**src/rtl/uart_arb_pkg.sv**
```systemverilog
// Shared types and helpers for the message-granular UART TX arbiter.
// Imported by the picker and the arbiter top.
package uart_arb_pkg;

    typedef enum logic [0:0] {
        IDLE = 1'b0,
        XFER = 1'b1
    } arb_state_e;

    // Width of a requester index; never below one bit so that two requesters still get a real select.
    function automatic int grant_idx_w(input int num_req);
        return (num_req <= 2) ? 1 : $clog2(num_req);
    endfunction

endpackage

```
**src/rtl/uart_tx_msg_arbiter_if.sv**
```systemverilog
// Byte-stream bundle between the message sources, the arbiter and the UART TX serializer.
// The master side is the environment (sources plus serializer); the slave side is the arbiter.
interface uart_tx_msg_arbiter_if #(
    parameter int NUM_REQ = 4,
    parameter int DATA_W  = 8
);
    logic [NUM_REQ-1:0]        req_valid;
    logic [NUM_REQ*DATA_W-1:0] req_data;
    logic [NUM_REQ-1:0]        req_last;
    logic [NUM_REQ-1:0]        req_ready;
    logic                      tx_valid;
    logic [DATA_W-1:0]         tx_data;
    logic                      tx_ready;

    modport master (
        output req_valid, req_data, req_last, tx_ready,
        input  req_ready, tx_valid, tx_data
    );

    modport slave (
        input  req_valid, req_data, req_last, tx_ready,
        output req_ready, tx_valid, tx_data
    );
endinterface

```
**src/rtl/rr_priority_pick.sv**
```systemverilog
// Combinational round-robin picker: returns the first set request found searching
// upward from rr_ptr with wrap-around.
module rr_priority_pick
    import uart_arb_pkg::*;
#(
    parameter int NUM_REQ = 4,
    parameter int IW      = grant_idx_w(NUM_REQ)
) (
    input  logic [NUM_REQ-1:0] req,
    input  logic [IW-1:0]      rr_ptr,
    output logic               any,
    output logic [IW-1:0]      index
);
    localparam int            SW    = IW + 1;
    localparam logic [SW-1:0] N_REQ = SW'(NUM_REQ);

    logic [NUM_REQ-1:0] rot;
    logic [IW-1:0]      off;
    logic [SW-1:0]      idx_sum;

    // rot[gi] is the request that sits gi positions after rr_ptr.
    generate
        for (genvar gi = 0; gi < NUM_REQ; gi++) begin : g_rot
            logic [SW-1:0] sum;
            logic [IW-1:0] pos;
            assign sum     = {1'b0, rr_ptr} + SW'(gi);
            assign pos     = IW'((sum >= N_REQ) ? (sum - N_REQ) : sum);
            assign rot[gi] = req[pos];
        end
    endgenerate

    always_comb begin
        any = 1'b0;
        off = '0;
        for (int i = NUM_REQ - 1; i >= 0; i--) begin
            if (rot[i]) begin
                any = 1'b1;
                off = IW'(i);
            end
        end
    end

    assign idx_sum = {1'b0, rr_ptr} + {1'b0, off};
    assign index   = IW'((idx_sum >= N_REQ) ? (idx_sum - N_REQ) : idx_sum);

endmodule

```
**src/rtl/uart_tx_msg_arbiter.sv**
```systemverilog
// Shares one UART TX byte channel among NUM_REQ requesters, one whole message at a time,
// with round-robin selection and forced release after MAX_MSG_LEN beats.
module uart_tx_msg_arbiter
    import uart_arb_pkg::*;
#(
    parameter int NUM_REQ     = 4,
    parameter int DATA_W      = 8,
    parameter int MAX_MSG_LEN = 256
) (
    input  logic                       clk,
    input  logic                       reset,
    uart_tx_msg_arbiter_if.slave       bus,
    output logic [$clog2(NUM_REQ)-1:0] grant_id,
    output logic                       busy,
    output logic                       trunc_err
);
    localparam int            GW       = grant_idx_w(NUM_REQ);
    localparam int            CW       = $clog2(MAX_MSG_LEN);
    localparam logic [CW-1:0] CNT_LAST = CW'(MAX_MSG_LEN - 1);
    localparam logic [GW-1:0] GID_LAST = GW'(NUM_REQ - 1);

    arb_state_e    state_reg, state_next;
    logic [GW-1:0] rr_ptr_reg, rr_ptr_next;
    logic [GW-1:0] grant_id_reg, grant_id_next;
    logic [CW-1:0] beat_cnt_reg, beat_cnt_next;

    logic              pick_any;
    logic [GW-1:0]     pick_idx;
    logic [DATA_W-1:0] data_arr [NUM_REQ];
    logic              sel_valid;
    logic              sel_last;
    logic [DATA_W-1:0] sel_data;
    logic              beat;
    logic              force_rel;

    generate
        for (genvar gi = 0; gi < NUM_REQ; gi++) begin : g_unpack
            assign data_arr[gi] = bus.req_data[gi*DATA_W +: DATA_W];
        end
    endgenerate

    rr_priority_pick #(
        .NUM_REQ (NUM_REQ),
        .IW      (GW)
    ) u_pick (
        .req    (bus.req_valid),
        .rr_ptr (rr_ptr_reg),
        .any    (pick_any),
        .index  (pick_idx)
    );

    assign sel_valid = bus.req_valid[grant_id_reg];
    assign sel_last  = bus.req_last[grant_id_reg];
    assign sel_data  = data_arr[grant_id_reg];
    assign beat      = (state_reg == XFER) && sel_valid && bus.tx_ready;
    // Forced release only when the limit beat itself is not the message's last byte.
    assign force_rel = beat && !sel_last && (beat_cnt_reg == CNT_LAST);

    always_ff @(posedge clk) begin
        if (reset) begin
            state_reg    <= IDLE;
            rr_ptr_reg   <= '0;
            grant_id_reg <= '0;
            beat_cnt_reg <= '0;
        end else begin
            state_reg    <= state_next;
            rr_ptr_reg   <= rr_ptr_next;
            grant_id_reg <= grant_id_next;
            beat_cnt_reg <= beat_cnt_next;
        end
    end

    always_comb begin
        state_next    = state_reg;
        rr_ptr_next   = rr_ptr_reg;
        grant_id_next = grant_id_reg;
        beat_cnt_next = beat_cnt_reg;
        case (state_reg)
            IDLE: begin
                if (pick_any) begin
                    grant_id_next = pick_idx;
                    beat_cnt_next = '0;
                    state_next    = XFER;
                end
            end
            XFER: begin
                if (beat) begin
                    if (sel_last || force_rel) begin
                        state_next    = IDLE;
                        beat_cnt_next = '0;
                        rr_ptr_next   = (grant_id_reg == GID_LAST) ? '0 : grant_id_reg + 1'b1;
                    end else begin
                        beat_cnt_next = beat_cnt_reg + 1'b1;
                    end
                end
            end
            default: state_next = IDLE;
        endcase
    end

    always_comb begin
        bus.req_ready = '0;
        bus.tx_valid  = 1'b0;
        bus.tx_data   = '0;
        busy          = 1'b0;
        trunc_err     = 1'b0;
        if (state_reg == XFER) begin
            busy                        = 1'b1;
            bus.tx_valid                = sel_valid;
            bus.tx_data                 = sel_valid ? sel_data : '0;
            bus.req_ready[grant_id_reg] = bus.tx_ready;
            trunc_err                   = force_rel;
        end
    end

    assign grant_id = grant_id_reg;

endmodule

```
**src/flat_wrapper.sv**
```systemverilog
// flat-port wrapper written by rule: the top's interface ports become plain ports
module uart_tx_msg_arbiter_flat import uart_arb_pkg::*;
#(
    parameter int NUM_REQ     = 4,
    parameter int DATA_W      = 8,
    parameter int MAX_MSG_LEN = 256
)
  (clk, reset, grant_id, busy, trunc_err, bus_req_valid, bus_req_data, bus_req_last, bus_tx_ready, bus_req_ready, bus_tx_valid, bus_tx_data);
  uart_tx_msg_arbiter_if #(.NUM_REQ(NUM_REQ), .DATA_W(DATA_W)) bus_i ();
  input  logic clk;
  input  logic reset;
  output logic [$clog2(NUM_REQ)-1:0] grant_id;
  output logic busy;
  output logic trunc_err;
  input wire logic [$bits(bus_i.req_valid)-1:0] bus_req_valid;
  input wire logic [$bits(bus_i.req_data)-1:0] bus_req_data;
  input wire logic [$bits(bus_i.req_last)-1:0] bus_req_last;
  input wire logic [$bits(bus_i.tx_ready)-1:0] bus_tx_ready;
  output wire logic [$bits(bus_i.req_ready)-1:0] bus_req_ready;
  output wire logic [$bits(bus_i.tx_valid)-1:0] bus_tx_valid;
  output wire logic [$bits(bus_i.tx_data)-1:0] bus_tx_data;
  assign bus_i.req_valid = bus_req_valid;
  assign bus_i.req_data = bus_req_data;
  assign bus_i.req_last = bus_req_last;
  assign bus_i.tx_ready = bus_tx_ready;
  assign bus_req_ready = bus_i.req_ready;
  assign bus_tx_valid = bus_i.tx_valid;
  assign bus_tx_data = bus_i.tx_data;
  uart_tx_msg_arbiter #(.NUM_REQ(NUM_REQ), .DATA_W(DATA_W), .MAX_MSG_LEN(MAX_MSG_LEN)) u_core (.clk(clk), .reset(reset), .bus(bus_i), .grant_id(grant_id), .busy(busy), .trunc_err(trunc_err));
endmodule
```
**config.mk**
```make
export PLATFORM = asap7
export DESIGN_NAME = uart_tx_msg_arbiter_flat
export DESIGN_NICKNAME = d
export VERILOG_FILES = /design/src/rtl/uart_arb_pkg.sv /design/src/rtl/uart_tx_msg_arbiter_if.sv /design/src/rtl/rr_priority_pick.sv /design/src/rtl/uart_tx_msg_arbiter.sv /design/src/flat_wrapper.sv
export SDC_FILE = /design/constraint.sdc
export NUM_CORES = 1
export LEC_CHECK = 0
export BUFFER_PORTS_ARGS = -buffer_cell BUFx3_ASAP7_75t_R
export CAP_MARGIN = 0
export CORE_ASPECT_RATIO = 1.5
export CORE_MARGIN = 1.2
export CORE_UTILIZATION = 54
export CORNER = BC
export DETAILED_ROUTE_END_ITERATION = 10
export PLACE_DENSITY = 0.87
export SLEW_MARGIN = 15
export SYNTH_ARGS = -nofsm -noshare
export SYNTH_HDL_FRONTEND = slang
export SYNTH_HIERARCHICAL = 1
export SYNTH_MINIMUM_KEEP_SIZE = 0
export SYNTH_SLANG_ARGS = --single-unit
```
**constraint.sdc**
```tcl
# times in ps, capacitances in fF
create_clock -name clk -period 630 [get_ports clk]
set_input_delay 126 -clock clk [delete_from_list [all_inputs] [get_ports clk]]
set_output_delay 126 -clock clk [all_outputs]
set_load 0.5 [all_outputs]
```
* Word-level counts from Yosys, hierarchy flattened *
Cells that the tools add are included.

storage, ports and cells
  register bits = 13
  bits of input ports = 43
  logic and storage cells = 89

operators by class
  bitwise operators = 3
  multiplexer cells = 45
  magnitude comparators = 12
  add/sub/neg operators = 11
  reduce and logical (&&, ||, !) cells = 10
  eq/ne operators = 4

operators by type and width
  cell                 number
  $mux 8               7
  $mux 2               10
  $mux 1               17
  $bmux 8 s2           1
  $pmux 8 s2           1
  $ge 3x3->1 const B   5
  $lt 2x3->1 const B   5
  $bmux 1 s2           6
  $sub 2x1->2 const B  5
  $add 8x1->8 const B  1
  $eq 8x8->1 const B   1
  $add 2x2->3 const B  2
  $logic_and 1x1->1    5
  $and 4x4->4          1
  $mux 4               1
  $reduce_and 2->1     2
  $add 2x1->3 const B  1
  $add 2x2->3          1
  $ge 2x3->1 const B   1
  $not 2->3            1
  $reduce_and 3->1     1
  $add 2x1->2 const B  1
  $demux 1 s2          1
  $eq 2x2->1 const B   1
  7 further kinds      7

* Longest topological paths before layout *
  depth after elaboration = 12
  depth in mapped cells = 6
  depth with buffers taken out = 6

* By module *
The synthesis kept the hierarchy.

modules (own cells, without submodules)
  module               instances  seq. area each (µm²)  area each (µm²)  cells each
  uart_tx_msg_arbiter  1          3.791                 17.700           157
  rr_priority_pick     1          0.000                 1.793            17

* Worst setup path before layout *
No wires, ideal clock.

  path kind = in2out
  start point = in bus_req_valid[2]
  end point = out bus_tx_data[0]
  arrival = 211.7 ps
  required time = 504.0 ps
  stages on the path = 4
  slack = 292.3 ps
  cell sequence = NAND2x1 -> OA211x2 -> NOR3x1 -> OA211x2

on the way
  cells in the longest elaborated chain, start to end = 4

RTL lines
  item                          line                        source
  start, declared               flat_wrapper.sv:15          input wire logic [$bits(bus_i.req_valid)-1:0] bus_req_valid;
  $bmux 1 s2                    uart_tx_msg_arbiter.sv:52   assign sel_valid = bus.req_valid[grant_id_reg];
  $mux 1 (implied by the code)  uart_tx_msg_arbiter.sv:52
  $mux 8                        uart_tx_msg_arbiter.sv:110  bus.tx_data = sel_valid ? sel_data : '0;
  $mux 8                        uart_tx_msg_arbiter.sv:107  if (state_reg == XFER) begin
  end, declared                 flat_wrapper.sv:21          output wire logic [$bits(bus_i.tx_data)-1:0] bus_tx_data;

Every way passes these cells. The select of a mux whose other input is x is not followed.

* Worst setup path after layout *
  start point = reg u_core.grant_id_reg[0] (netlist: u_core/grant_id[0])
  end point = out bus_tx_data[5]

on the way
  cells in the longest elaborated chain, start to end = 6

RTL lines
  item                                        line                        source
  start, declared                             uart_tx_msg_arbiter.sv:24   logic [GW-1:0] grant_id_reg, grant_id_next;
  start signal, assigned                      uart_tx_msg_arbiter.sv:68   grant_id_reg <= grant_id_next;
  $not 2->3 (implied by the code)             uart_tx_msg_arbiter.sv:54   assign sel_data = data_arr[grant_id_reg];
  $bmux 8 s2                                  uart_tx_msg_arbiter.sv:54
  $mux 8 (implied by the code) (2 in series)  uart_tx_msg_arbiter.sv:54
  $mux 8 *                                    uart_tx_msg_arbiter.sv:110
  $mux 8 *                                    uart_tx_msg_arbiter.sv:107

Every way passes the cells marked *; elsewhere a longest branch is shown, timed or not. The select of a mux whose other input is x is not followed.

==> results.json <==
{
  "status": "finished, final reports clean",
  "crit_required_ps": 504,
  "cts_buffer_depth": 2,
  "clock_skew_ps": 2.42,
  "busiest_layer": "M3",
  "p_leak_nw": 17.4,
  "ys_seq_area_frac": 0.194,
  "start_util": 0.571,
  "drt_iter0_drc": 22,
  "arrival_ps": 290,
  "viasPerCell": 6.75,
  "tightest_slew_ps": 159,
  "yosys.area.top_type": "DFFHQNx1",
  "drc": 0,
  "p_per_area_nw_per_um2": 4080,
  "cts_hold_buf": 0,
  "use_m3": 0.188,
  "fin_util": 0.752,
  "synth_xor_area_frac": 0.00823,
  "worst-path-max-fanout": 29,
  "drv_slew": 0,
  "crit_type": "flip-flop to output port",
  "area_delta_synth_final_pct": 31.6,
  "grt_max_degree": 30,
  "grt_pass1_vias": 1805,
  "period_share": 0.661,
  "final_common_cell": "BUFx3",
  "relSlewSlack": 0.502,
  "hold_path_depth": 2,
  "grt_pass1_wl_um": 792,
  "p_sw_mw": 0.0341,
  "synth_compound_area_frac": 0.400,
  "gr-usage-all-layers": 0.0843,
  "yosys.area.top_type_share": 0.194,
  "rr_startpoint": "u_core/grant_id[0]",
  "cts_root_buf": "BUFx2",
  "mostFrequentLayoutCells": "BUFx3, AND2x2, OA211x2",
  "cts_setup_buffers": 0,
  "setup_violations": 0,
  "dieArea_sq_um": 71.3,
  "synth.area.top_cells": "DFFHQNx1, OA211x2, AND2x2",
  "cp-end-kind": "output port",
  "routed_wl_um": 498,
  "finalSetupTns_ps": 0,
  "portBuffers": 59,
  "htreeDepth": 1,
  "syn-instance-count": 174,
  "drive_gt1_frac": 0.596,
  "worst_slack_ps": 214,
  "syn_area_per_cell_sq_um": 0.112,
  "synth_comb_area_leader": "compound AO/OA/AOI/OAI gates",
  "m4_usage": 0.0395,
  "preCtsSetupSlack_ps": 245,
  "synth_area_sq_um": 19.5,
  "synth_fa_ha_area_frac": 0,
  "ir_drop_mv": 1.98,
  "cts_inserted_buffers": 3,
  "io_pins": 60,
  "ys_seq_elements": 13,
  "ant_nets": 0,
  "dp_hpwl_um": 422,
  "firstDrtPassIters": 2,
  "coreArea_sq_um": 34.1,
  "cts_tree": "built",
  "grt_overflow": 0,
  "p_clk_frac": 0.179,
  "critPathLaunchType": "flip-flop",
  "holdPathEnd": "u_core/beat_cnt_reg[4]",
  "dieWidth_um": 7.31,
  "hold_path.startpoint": "u_core/beat_cnt_reg[4]",
  "switching_share": 0.326,
  "p_int_mw": 0.0704,
  "synth_cell_types": 31,
  "hold_path.class": "flip-flop to flip-flop",
  "antennaDiodeCount": 0,
  "drv_cap": 0,
  "post_cts_resized": 0,
  "ys_warn_count": 34,
  "synth-simple-area-share": 0.308,
  "syn_nets": 217,
  "min_period_ps": 416,
  "worstReg2RegEnd": "u_core/beat_cnt_reg[1]",
  "power_frac_seq": 0.350,
  "clk_pin_slew_ps": 18,
  "largest_register_ffs": 8,
  "gr-usage-m2": 0.138,
  "fin_total_pwr_mw": 0.105,
  "fin_cells": 280,
  "dp.cells": 276,
  "rsz0062_at_grt": "no",
  "vias": 1889,
  "final_nets": 272,
  "reg2regPathDepth": 5,
  "rrSetupSlack_ps": 355,
  "clock-sinks": 13,
  "gp_congestion": 0.486,
  "fp.dieH_um": 9.76,
  "wl_per_cell_um": 1.78,
  "rows": 26,
  "hold_viol": 0,
  "clock_latency_ps": 31,
  "p_comb_frac": 0.471,
  "clock.fmax_ghz": 2.40
}
## metrics by stage
step	area, sq um	hold WS [ps]
6_report	25.7	48.7
5_1_grt	25.7	50.6
4_1_cts	25.7	49.1
3_5_place_dp	25.4	49.1
3_3_place_gp	25.4	47.2
2_1_floorplan	19.5	46.3
## metal layers
| metal | share of wire | routed length [um] | vias up |
|---|---|---|---|
| M7 | 0 | 0 | - |
| M6 | 0 | 0 | 0 |
| M5 | 0.066 | 33 | 0 |
| M4 | 0.12 | 59 | 36 |
| M3 | 0.53 | 265 | 155 |
| M2 | 0.28 | 139 | 958 |
| M1 | - | - | 740 |
## worst max-delay path: stages, from the launching register on
cell and delay (ps):
DFFHQNx1 102, INVx3 42, AOI211x1 23, NOR3x1 31, OA211x2 38, BUFx3 13
## cells by family after synthesis
kind of cell    Yosys count
compound gates           68
xor+xnor                  1
buf+inv                  27
flops                    13
simple gates             65
## Yosys cell counts
| cell type | instances |
|---|---|
| OA21x2 | 4 |
| BUFx6f | 2 |
| OA211x2 | 23 |
| AO21x1 | 20 |
| OR2x4 | 1 |
| OA222x2 | 1 |
| OAI21x1 | 6 |
| AOI211x1 | 2 |
| OR4x1 | 2 |
| BUFx2 | 7 |
| OR2x2 | 13 |
| NOR2x1 | 4 |
| XOR2x2 | 1 |
| AO32x1 | 2 |
| AOI22x1 | 5 |
| OR3x2 | 1 |
| INVx8 | 1 |
| INVx2 | 1 |
| AO221x1 | 3 |
| AND2x2 | 23 |
| NAND2x1 | 5 |
| NOR3x1 | 1 |
| AND4x1 | 3 |
| OR3x1 | 1 |
| AO22x1 | 1 |
| AND3x1 | 8 |
| AOI221x1 | 1 |
| DFFHQNx1 | 13 |
| OR3x4 | 3 |
| INVx1 | 15 |
| INVx3 | 1 |
## how the worst max path moves through the flow
stage                  startpoint        endpoint  slack (ps)  cells after the start
3_3_place_gp     bus_req_valid[2]  bus_tx_data[3]         247                      6
3_5_place_dp     bus_req_valid[2]  bus_tx_data[5]         245                      6
2_1_floorplan    bus_req_valid[2]  bus_tx_data[0]         292                      4
4_1_cts        u_core/grant_id[0]  bus_tx_data[5]         219                      5
6_report       u_core/grant_id[0]  bus_tx_data[5]         214                      5
5_1_grt        u_core/grant_id[0]  bus_tx_data[5]         200                      5
## power groups by stage
stage | combinational [mW] | clock, mW | sequential [mW]
finish | 0.0492 | 0.0187 | 0.0366
global route | 0.0511 | 0.0194 | 0.0368
CTS | 0.0491 | 0.0185 | 0.0366
detailed placement | 0.0491 | 0 | 0.0377
global placement | 0.0482 | 0 | 0.0377
floorplan | 0.0359 | 0 | 0.0350
## cell type report
class | count | area [sq um]
tap | 52 | 1.52
sequential | 13 | 3.79
inverter | 18 | 0.933
timing repair buffer | 59 | 5.16
clock buffer | 4 | 0.292
multi-input combinational | 134 | 14.0
fill | 195 | 8.46
Power figures use the tool's default switching activity.
